File: src/rtl/key_press_classifier.sv
// key_press_classifier: times press/release intervals driven by edge-detector
// pulses and classifies each gesture as a short, long or double press.
// Every classification is a registered one-cycle pulse and bumps event_count.
module key_press_classifier #(
    parameter int CNT_W       = 16,
    parameter int LONG_CYCLES = 1000,
    parameter int DOUBLE_GAP  = 300
) (
    input  logic       clk,
    input  logic       reset_n,
    input  logic       rise_in,
    input  logic       fall_in,
    output logic       short_press,
    output logic       long_press,
    output logic       double_press,
    output logic       busy,
    output logic [7:0] event_count
);

    typedef enum logic [2:0] {
        IDLE        = 3'd0,
        HELD        = 3'd1,
        LONG_HELD   = 3'd2,
        WAIT_SECOND = 3'd3,
        HELD2       = 3'd4
    } state_t;

    // Terminal counts: the timeout fires on the edge that samples these.
    localparam logic [CNT_W-1:0] LONG_LAST = CNT_W'(LONG_CYCLES - 1);
    localparam logic [CNT_W-1:0] GAP_LAST  = CNT_W'(DOUBLE_GAP - 1);

    state_t           state, state_nxt;
    logic [CNT_W-1:0] cnt, cnt_nxt;
    logic             short_nxt, long_nxt, double_nxt;
    logic             any_nxt;
    logic             rise_ok, fall_ok;

    // Simultaneous rise and fall is a protocol violation: treat as no edge,
    // so timers keep running and no transition is caused by the pair.
    assign rise_ok = rise_in & ~fall_in;
    assign fall_ok = fall_in & ~rise_in;

    // State, interval counter, pulse outputs and event counter registers.
    always_ff @(posedge clk or negedge reset_n) begin
        if (!reset_n) begin
            state        <= IDLE;
            cnt          <= '0;
            short_press  <= 1'b0;
            long_press   <= 1'b0;
            double_press <= 1'b0;
            event_count  <= 8'd0;
        end else begin
            state        <= state_nxt;
            cnt          <= cnt_nxt;
            short_press  <= short_nxt;
            long_press   <= long_nxt;
            double_press <= double_nxt;
            if (any_nxt)
                event_count <= event_count + 8'd1;
        end
    end

    // Next-state and counter logic; pulse decisions are made here so they
    // register on the same edge as the transition that produces them.
    always_comb begin
        state_nxt  = state;
        cnt_nxt    = cnt;
        short_nxt  = 1'b0;
        long_nxt   = 1'b0;
        double_nxt = 1'b0;
        unique case (state)
            IDLE: begin
                if (rise_ok) begin
                    state_nxt = HELD;
                    cnt_nxt   = '0;
                end
            end
            HELD: begin
                // A release on the terminal cycle still counts as a release.
                if (fall_ok) begin
                    state_nxt = WAIT_SECOND;
                    cnt_nxt   = '0;
                end else if (cnt == LONG_LAST) begin
                    state_nxt = LONG_HELD;
                    long_nxt  = 1'b1;
                end else begin
                    cnt_nxt = cnt + 1'b1;
                end
            end
            LONG_HELD: begin
                if (fall_ok)
                    state_nxt = IDLE;
            end
            WAIT_SECOND: begin
                // A second press on the terminal cycle still makes a double.
                if (rise_ok) begin
                    state_nxt = HELD2;
                    cnt_nxt   = '0;
                end else if (cnt == GAP_LAST) begin
                    state_nxt = IDLE;
                    short_nxt = 1'b1;
                end else begin
                    cnt_nxt = cnt + 1'b1;
                end
            end
            HELD2: begin
                // A held second press reports the double at the long boundary
                // and then waits silently for the release.
                if (fall_ok) begin
                    state_nxt  = IDLE;
                    double_nxt = 1'b1;
                end else if (cnt == LONG_LAST) begin
                    state_nxt  = LONG_HELD;
                    double_nxt = 1'b1;
                end else begin
                    cnt_nxt = cnt + 1'b1;
                end
            end
            default: begin
                state_nxt = IDLE;
                cnt_nxt   = '0;
            end
        endcase
    end

    // Output decode: busy follows the registered state, any_nxt feeds the counter.
    always_comb begin
        busy    = (state != IDLE);
        any_nxt = short_nxt | long_nxt | double_nxt;
    end

endmodule

File: config.mk
export PLATFORM = ihp-sg13g2
export DESIGN_NAME = key_press_classifier
export DESIGN_NICKNAME = d
export VERILOG_FILES = /design/src/rtl/key_press_classifier.sv
export SDC_FILE = /design/constraint.sdc
export NUM_CORES = 1
export LEC_CHECK = 0
export BUFFER_PORTS_ARGS = -buffer_cell sg13g2_buf_2
export CORE_MARGIN = 30
export CORE_UTILIZATION = 59
export CTS_BUF_LIST = sg13g2_buf_16
export DETAILED_ROUTE_END_ITERATION = 10
export PLACE_DENSITY = 0.89
export SYNTH_ARGS = -nofsm -noshare
export SYNTH_HDL_FRONTEND = slang
export SYNTH_SLANG_ARGS = --single-unit
File: constraint.sdc
create_clock -name clk -period 1.7 [get_ports clk]
set_clock_uncertainty 0.2 [all_clocks]
set_input_delay 0.425 -clock clk [delete_from_list [all_inputs] [get_ports clk]]
set_output_delay 0.425 -clock clk [all_outputs]
set_load 0.05 [all_outputs]
==> results of run 1 <==
==> final cells by class <==
cell class | instances | area, um2
flip-flops and latches | 30 | 1470
multi-input cells | 136 | 1450
fillers | 183 | 1100
clock buffers | 9 | 408
repair buffers | 44 | 367
inverters | 11 | 59.9
clock inverters | 2 | 10.9
==> routing by layer <==
| layer | track usage | vias up |
|---|---|---|
| Metal1 | - | 761 |
| Metal2 | 0.128 | 760 |
| Metal3 | 0.0617 | 113 |
| Metal4 | 0.00260 | 2 |
| Metal5 | 0 | - |
==> worst reg2reg max path, delay by kind of cell (launching register included) <==
| kind | cells | stage delay, ns |
|---|---|---|
| DFF | 1 | 0.21 |
| and+or+nand+nor | 6 | 0.74 |
| buffers and inverters | 3 | 0.36 |
==> registers in the layout, indices dropped and copies added, names as in the netlist <==
name / flops
cnt: 16
event_count: 8
state: 3
double_press: 1
long_press: 1
short_press: 1
==> power by group through the flow <==
stage	sequential (mW)	combinational (mW)	clock, mW
global placement	1.20	0.575	0
finish	1.20	0.644	1.03
detailed placement	1.21	0.600	0
global route	1.21	0.685	1.06
CTS	1.20	0.619	1.03
floorplan	1.30	0.346	0
==> per-stage QoR <==
step | TNS, ns | setup WS (ns) | cells | area (um2)
finish | 0 | 0.0528 | 232 | 3770
detailed placement | -0.113 | -0.0448 | 212 | 3260
floorplan | 0 | 0.0694 | 182 | 3040
global placement | 0 | 0.0171 | 212 | 3260
global route | -0.0137 | -0.00954 | 232 | 3770
CTS | 0 | 0.0399 | 223 | 3680
==> timing repair <==
action,CTS,global route
gates resized for setup,0,4
setup buffers,0,9
hold endpoints to repair,0,0
setup endpoints to repair,0,14
==> how the worst max path moves through the flow <==
| stage | slack (ns) | startpoint | end | cells after the start |
|---|---|---|---|---|
| final | 0.05 | cnt[12] | cnt[2] | 9 |
| after global routing | -0.01 | cnt[0] | event_count[7] | 7 |
| after CTS | 0.04 | cnt[12] | cnt[2] | 7 |
| after detailed placement | -0.04 | rise_in | cnt[9] | 8 |
| after global placement | 0.02 | rise_in | cnt[15] | 7 |
| after floorplan | 0.07 | fall_in | event_count[7] | 7 |
==> cell usage in the layout, fill, tap and decap left out <==
cell      count
dfrbpq_1     30
buf_1        24
nor2_1       18
buf_2        18
xnor2_1      15
inv_1        13
nand2_1      13
nand3_1      12
o21ai_1       9
buf_16        9
a21oi_1       7
nand4_1       6
nor3_1        6
nand2b_1      5
nor4_1        5
a21o_1        5
or4_1         4
a22oi_1       4
nor4_2        3
and4_1        3
nor2_2        3
and2_1        3
nand3b_1      2
and2_2        2
and3_1        2
mux2_1        2
buf_4         2
nand2b_2      1
nor2b_1       1
and4_2        1
xor2_1        1
or2_1         1
or2_2         1
mux2_2        1
==> logic make-up (layout without fill, tap and decap cells) <==
group / after synthesis / after routing / synth area share
compound gates: 25 / 25 / 0.0829
buf+inv: 16 / 66 / 0.0418
mux: 3 / 3 / 0.0185
xor+xnor: 16 / 16 / 0.0764
simple gates: 92 / 92 / 0.297
flops: 30 / 30 / 0.483
==> results.ini, run 1 <==
[timing]
whs_ns=0.0792
max_freq_ghz=0.607
relSlewSlack=0.841
setup-violations-final=0
worst_slew_pin_slew_ns=0.399
drv_slew=0
hold_viol=0
finalCritPeriodShare=0.969
drv_fanout=0
fin_crit_ns=1.65

[place]
port_buffers=15
hpwl_um=4180
gp_congestion=0.479

[floorplan]
rows=18
n_tap_cell=0
die-area_um2=17400
die_h_um=132
fp.dieW_um=132
io-pin-count=16
start_util=0.625
core_area_um2=4870

[worst_setup_path]
r2r_end=cnt[2]
r2r_start=cnt[12]
slowest_stage=dfrbpq_1
crit_family=simple AND/OR/NAND/NOR gates
cp_data_required_time_ns=1.52
start_kind=flop
path_class=flop to flop
cpMostUsedCell=nor4_2
worstPathCellList=nor4_2 -> nand3_1 -> buf_4 -> nor4_2 -> buf_2 -> buf_1 -> nor2_2 -> and4_1 -> nor3_1
crit_fanout=6
endpoint_kind=flop
slowest_delay_ns=0.21
cp_num_buf_inv=3
rrSetupSlack_ns=0.05
ff2ff_path_depth=9
cp_data_arrival_time_ns=1.47

[detailed_routing]
num_vias=1636
wirelength_um=6160
routedWlPerCell_um=26.5
wl_metal3_um=2200
wl_metal4_um=496
highest_layer=Metal5
drc=0
metal2_length_um=3460
vias_per_cell=7.05
initialDrtViolationCount=171
postRouteAntennaNets=0
drtPass1Iterations=4

[clocking]
cts.htree.levels=3
cts_tree=done
cts_buffers=9
clockBufferDepth=2
cts_sinks=30
holdBufCountCts=0
cts_root_buf=buf_16
clk_pin_slew_ns=0.02
clk_latency_ns=0.16

[power_and_ir_drop]
switchingPower_mw=0.762
combPwrFrac=0.224
leakagePower_nw=101
p_per_area_nw_per_um2=764
ir_drop_mv=5.59
clockPowerShare=0.358
pwr-share-seq=0.419
p_sw_frac=0.265
p_int_mw=2.12
p_total_mw=2.88

[final_layout]
utilization=0.774
fin_nets=236
layout-drive-gt1-share=0.177
area_growth_pct=23.9
num_antenna_cells=0

[synthesis]
syn_nets=186
synth.area.top_cells=dfrbpq_1, xnor2_1, nor2_1
netlist_area_um2=3040
synth_area_leader_cell=dfrbpq_1
yosysMostFrequentCell=dfrbpq_1
yosys.area.top_type_share=0.483
yosys_warnings=1
synth.ff_latch_count=30
yosysSeqAreaShare=0.483
synthFlopType=dfrbpq_1
netlist_top_cells_count=dfrbpq_1, nor2_1, xnor2_1
avgSynthCellArea_um2=16.7
synth_cells=182
synth_cell_types=32

[global_routing]
antenna_found_initial=0
grt.total_usage=0.0462
grt_max_degree=9
grt_pass1_wl_um=9120
globalRouteOverflowTotal=0
grt_pass1_vias=1450

[outcome]
status=finished clean

[worst_hold_path]
hold_path.class=flop to flop
hold_start=event_count[7]
hold_depth=1
holdPathEnd=event_count[7]

[job]
max-cap-violations=0

(Power assumes the default switching activity.)
==> inputs of run 2 (changes only) <==
==> constraint.sdc (replaced) <==
create_clock -name clk -period 1.6 [get_ports clk]
set_clock_uncertainty 0.2 [all_clocks]
set_input_delay 0.4 -clock clk [delete_from_list [all_inputs] [get_ports clk]]
set_output_delay 0.4 -clock clk [all_outputs]
set_load 0.05 [all_outputs]
==> run 2 against run 1 <==
  * Total power is 7.8% higher
  * Critical endpoint is now cnt[1]
  * Largest power group unchanged
  * Critical path type unchanged
  * Global-route usage is 0.34 points higher
  * Sequential power is 8% higher
  * Sequential share of layout area is 1.0 points lower
==> results.ini, run 2 (synthesized netlist as in run 1, its figures left out) <==
[worst_setup_path]
worstPathCellList=nor4_2 -> nand3_1 -> buf_2 -> nor3_1 -> nand3_1 -> o21ai_1 -> a21o_1
endpoint_kind=flop
cp_data_arrival_time_ns=1.43
crit_family=simple AND/OR/NAND/NOR gates
cpMostUsedCell=nand3_1
rrSetupSlack_ns=0.003
start_kind=flop
cp_data_required_time_ns=1.44
path_class=flop to flop
crit_fanout=3
slowest_stage=nand3_1
cp_num_buf_inv=1
slowest_delay_ns=0.22

[timing]
setup-violations-final=0
drv_slew=0
worst_slew_pin_slew_ns=0.348
max_freq_ghz=0.626
hold_viol=0
drv_fanout=0
fin_crit_ns=1.60
relSlewSlack=0.861
grt_setup_unrepaired=true
whs_ns=0.0905
finalCritPeriodShare=0.998

[final_layout]
mostFrequentLayoutCell=buf_1
final_cell_mix=buf_1, dfrbpq_1, buf_2, nor2_1, xnor2_1
area_growth_pct=28.0
top_register=cnt
reg_top3=cnt x16, event_count x8, state x3
num_antenna_cells=0
layout-drive-gt1-share=0.194
finalNonFillerCells=248
largest_register_ffs=16
fin_nets=252

[floorplan]
die_h_um=132
die-area_um2=17400
rows=18
core_area_um2=4870
fp.dieW_um=132
start_util=0.625
n_tap_cell=0
io-pin-count=16

[detailed_routing]
wirelength_um=6440
initialDrtViolationCount=157
vias_per_cell=6.83
drc=0
routedWlPerCell_um=26.0
postRouteAntennaNets=0
num_vias=1695
drtPass1Iterations=5

[clocking]
clk_pin_slew_ns=0.02
cts_sinks=30
cts_tree=done
holdBufCountCts=0
cts_buffers=9
cts.htree.levels=3
clockBufferDepth=2
clk_latency_ns=0.16
cts_root_buf=buf_16

[power_and_ir_drop]
ir_drop_mv=9.18
leakagePower_nw=95.7
p_per_area_nw_per_um2=797
p_total_mw=3.10

[job]
max-cap-violations=0

[global_routing]
globalRouteOverflowTotal=0
antenna_found_initial=0
grt_pass1_wl_um=9810
grt_pass1_vias=1519
grt.total_usage=0.0495
grt_max_degree=9

[place]
gp_congestion=0.482
port_buffers=15
place_inst=224
hpwl_um=4360

[outcome]
status=finished clean

[worst_hold_path]
hold_path.class=flop to flop

## run 2: changes by cell type in the layout (fill, tap and decap cells not counted)
| cell | previous run | this run |
|---|---|---|
| and4_1 | 3 | 4 |
| and4_2 | 1 | 0 |
| buf_1 | 24 | 37 |
| buf_2 | 18 | 22 |
| buf_4 | 2 | 1 |
| dfrbpq_1 | 30 | 25 |
| dfrbpq_2 | 0 | 5 |
| nand2_1 | 13 | 12 |
| nand2_2 | 0 | 1 |
| nor2_1 | 18 | 19 |
| nor2_2 | 3 | 2 |
## run 2: per-stage QoR
stage	cell area [um2]	utilization	setup slack, ns	setup TNS [ns]
3_5_place_dp	3350	0.689	-0.128	-1.22
6_report	3890	0.800	0.00271	0
3_3_place_gp	3350	0.689	-0.0418	-0.135
5_1_grt	3890	0.800	-0.0584	-0.353
4_1_cts	3840	0.788	0.00263	0
2_1_floorplan	3040	-	0.0353	0
## run 2: final timing paths
| path | start | cells past startpoint | endpoint |
|---|---|---|---|
| max | cnt[12] | 7 | cnt[1] |
| min | event_count[7] | 1 | event_count[7] |
| max reg2reg | cnt[12] | 7 | cnt[1] |
| min reg2reg | event_count[7] | 1 | event_count[7] |
| max in group asynchronous | reset_n | 2 | event_count[2] |
| min in group asynchronous | reset_n | 1 | cnt[12] |
## run 2: metal layers
layer   wire length, um  global-route usage  part of all wire
Metal2             3580               0.141              0.56
Metal3             2310              0.0656              0.36
Metal4              523            0.000780             0.081
Metal5               27                   0            0.0042
## run 2: layout make-up
type                            instances  area, um2
Timing Repair Buffer                   60        483
Clock buffer                            9        408
Sequential cell                        30       1480
Inverter                               11       59.9
Multi-Input combinational cell        136       1450
Clock inverter                          2       10.9
Fill cell                             169        974
## run 2: repair_timing
action,in CTS,in global routing
setup endpoints to repair,10,15
pin swaps,5,2
resized for setup,1,8
setup buffers,8,5
## run 2: worst reg2reg max path, stage by stage, from the launching register on
cell and delay [ns]:
dfrbpq_2 0.19, nor4_2 0.17, nand3_1 0.12, buf_2 0.11
nor3_1 0.20, nand3_1 0.22, o21ai_1 0.12, a21o_1 0.15
## run 2: where the power goes
| part | switching (mW) | internal, mW |
|---|---|---|
| sequential | 0.0884 | 1.20 |
| clock | 0.274 | 0.818 |
| combinational | 0.464 | 0.258 |
| total | 0.827 | 2.28 |
==> inputs of run 3 (changes only) <==
--- a/config.mk
+++ b/config.mk
@@ -5,6 +5,7 @@
 export SDC_FILE = /design/constraint.sdc
 export NUM_CORES = 1
 export LEC_CHECK = 0
+export ABC_AREA = 1
 export BUFFER_PORTS_ARGS = -buffer_cell sg13g2_buf_2
 export CORE_MARGIN = 30
 export CORE_UTILIZATION = 59
==> run 3 against run 2 <==
  * Total power increased by 0.53%
  * Clock-buffer cell count did not move
  * Global-route usage is 0.54 points lower
  * Combinational power grew 1%
  * Synthesized area increased by 1.2%
  * Die area increased by 0.65%
  * Register-to-register slack improved by 0.13 ns
  * Via count is 11% lower
  * Non-clock buffer count down 28
  * Sequential share of layout area is 1.8 points higher
  * Maximum frequency grew 7.7%
  * Highest routed layer is now Metal4
==> results.ini, run 3 <==
[power_and_ir_drop]
p_per_area_nw_per_um2=844
leakagePower_nw=121
ir_drop_mv=8.27
p_total_mw=3.12

[worst_setup_path]
r2r_end=cnt[15]
endpoint_kind=flop
rrSetupSlack_ns=0.13
crit_path_end=cnt[8]
worstPathCellList=buf_2 -> nor2b_1 -> nor2_1 -> nor2_1 -> nand2_2 -> nor2_2 -> and2_1 -> nor2_1 -> nor3_1
start_kind=input pin
ff2ff_path_depth=10
slowest_stage=nand2_2
cp_data_arrival_time_ns=1.31
path_class=input pin to flop
slowest_delay_ns=0.16
critPathLaunch=rise_in
crit_fanout=7
r2r_start=cnt[8]
cp_data_required_time_ns=1.42
cpMostUsedCell=nor2_1

[clocking]
cts_buffers=9
cts.htree.levels=3
clk_pin_slew_ns=0.02
cts_root_buf=buf_16
clk_latency_ns=0.16
holdBufCountCts=0
cts_tree=done
cts_sinks=30
clockBufferDepth=2

[synthesis]
yosysMostFrequentCell=nor2_1
avgSynthCellArea_um2=14.4
yosysSeqAreaShare=0.478
synth_cell_types=23
syn_nets=218
synth.ff_latch_count=30
synth.area.top_cells=dfrbpq_1, nor2_1, nand2_1
yosys.area.top_type_share=0.478
synth_cells=214
synthFlopType=dfrbpq_1
netlist_area_um2=3080
netlist_top_cells_count=nor2_1, dfrbpq_1, inv_1
synth_area_leader_cell=dfrbpq_1
yosys_warnings=1

[detailed_routing]
wirelength_um=5310
routedWlPerCell_um=20.8
initialDrtViolationCount=72
vias_per_cell=5.89
num_vias=1503
postRouteAntennaNets=0
drtPass1Iterations=4
drc=0

[global_routing]
grt.total_usage=0.0441
busiest_layer=Metal2
grt_pass1_wl_um=8730
grt_pass1_vias=1459
grt_max_degree=9
antenna_found_initial=0
use_metal3=0.0597
use_metal4=0
use_metal2=0.125
globalRouteOverflowTotal=0

[timing]
relSlewSlack=0.905
max_freq_ghz=0.674
setup_tns_ns=0
fin_crit_ns=1.48
worst_slew_pin_slew_ns=0.238
grt_setup_unrepaired=false
hold_viol=0
setup-violations-final=0
drv_slew=0
drv_fanout=0
finalCritPeriodShare=0.927

[place]
hpwl_um=3800
placed_area_um2=3250
port_buffers=15
gp_congestion=0.488

[final_layout]
stdcell_area_um2=3700
top_register=cnt
utilization=0.720
largest_register_ffs=16
final_cell_mix=inv_1, nor2_1, dfrbpq_1, nand2_1, buf_2
num_antenna_cells=0
reg_top3=cnt x16, event_count x8, state x3
area_growth_pct=20.1
mostFrequentLayoutCell=inv_1
fin_nets=259
nFillCells=215
layout-drive-gt1-share=0.173

[floorplan]
n_tap_cell=0
fp.dieW_um=132
core_area_um2=5140
rows=19
io-pin-count=16
die_h_um=132
die-area_um2=17500
start_util=0.599

[outcome]
status=finished clean

[job]
max-cap-violations=0

[worst_hold_path]
hold_path.class=flop to flop

==> run 3: changes by cell type in the layout (fill, tap and decap cells not counted), sizes merged, moves of 5 or more <==
cell,previous run,this run
buf,69,41
inv,13,35
nand2,13,35
nor2,21,36
nor3,6,15
nor4,8,0
o21ai,9,17
xnor2,15,8
nand4,6,1
nor2b,1,6
==> run 3: worst min path at each step <==
stage / startpoint / end / slack (ns) / depth (start not counted)
5_1_grt: cnt[13] / cnt[13] / 0.13 / 2
3_5_place_dp: cnt[13] / cnt[13] / 0.11 / 2
2_1_floorplan: cnt[13] / cnt[13] / 0.09 / 2
3_3_place_gp: cnt[13] / cnt[13] / 0.10 / 2
4_1_cts: cnt[13] / cnt[13] / 0.12 / 2
6_report: cnt[13] / cnt[13] / 0.12 / 2
==> run 3: logic make-up after synthesis <==
family                 synth area share
flip-flops                        0.478
buffers and inverters            0.0825
AO/OA/AOI/OAI                    0.0778
AND/OR/NAND/NOR                   0.309
multiplexers                    0.00590
XOR/XNOR                         0.0472
==> run 3: layer usage <==
layer	vias up	part of all wire	routed length, um
Metal5	-	0	0
Metal4	0	0.061	324
Metal3	49	0.38	2020
Metal2	674	0.56	2970
Metal1	780	-	-
==> run 3: area by class of cell <==
class	instances	area [um2]	share of cell area
multi-input cells	149	1360	0.367
repair buffers	32	265	0.0717
clock buffers	9	408	0.110
flip-flops and latches	30	1470	0.398
inverters	33	185	0.0501
clock inverters	2	10.9	0.00295
==> run 3: stage by stage <==
step | cells | hold WS [ns] | setup slack (ns)
2_1_floorplan | 214 | 0.0852 | 0.0752
3_3_place_gp | 241 | 0.100 | 0.0301
3_5_place_dp | 241 | 0.108 | -0.0170
4_1_cts | 252 | 0.117 | 0.0622
5_1_grt | 255 | 0.133 | 0.0122
6_report | 255 | 0.117 | 0.116
==> run 3: what timing repair did <==
action / 4_1_cts / 5_1_grt
setup buffers: 0 / 3
setup endpoints to repair: 0 / 9
resized for setup: 0 / 3
==> run 3: power by group <==
part	internal (mW)	total (mW)	switching (mW)
clock network	0.818	1.09	0.272
registers	1.21	1.30	0.0883
logic	0.242	0.731	0.490
==> run 3: critical path: cells and delay by family <==
kind | cells | cell delay [ns]
buffers and inverters | 1 | 0.06
AND/OR/NAND/NOR | 8 | 0.85
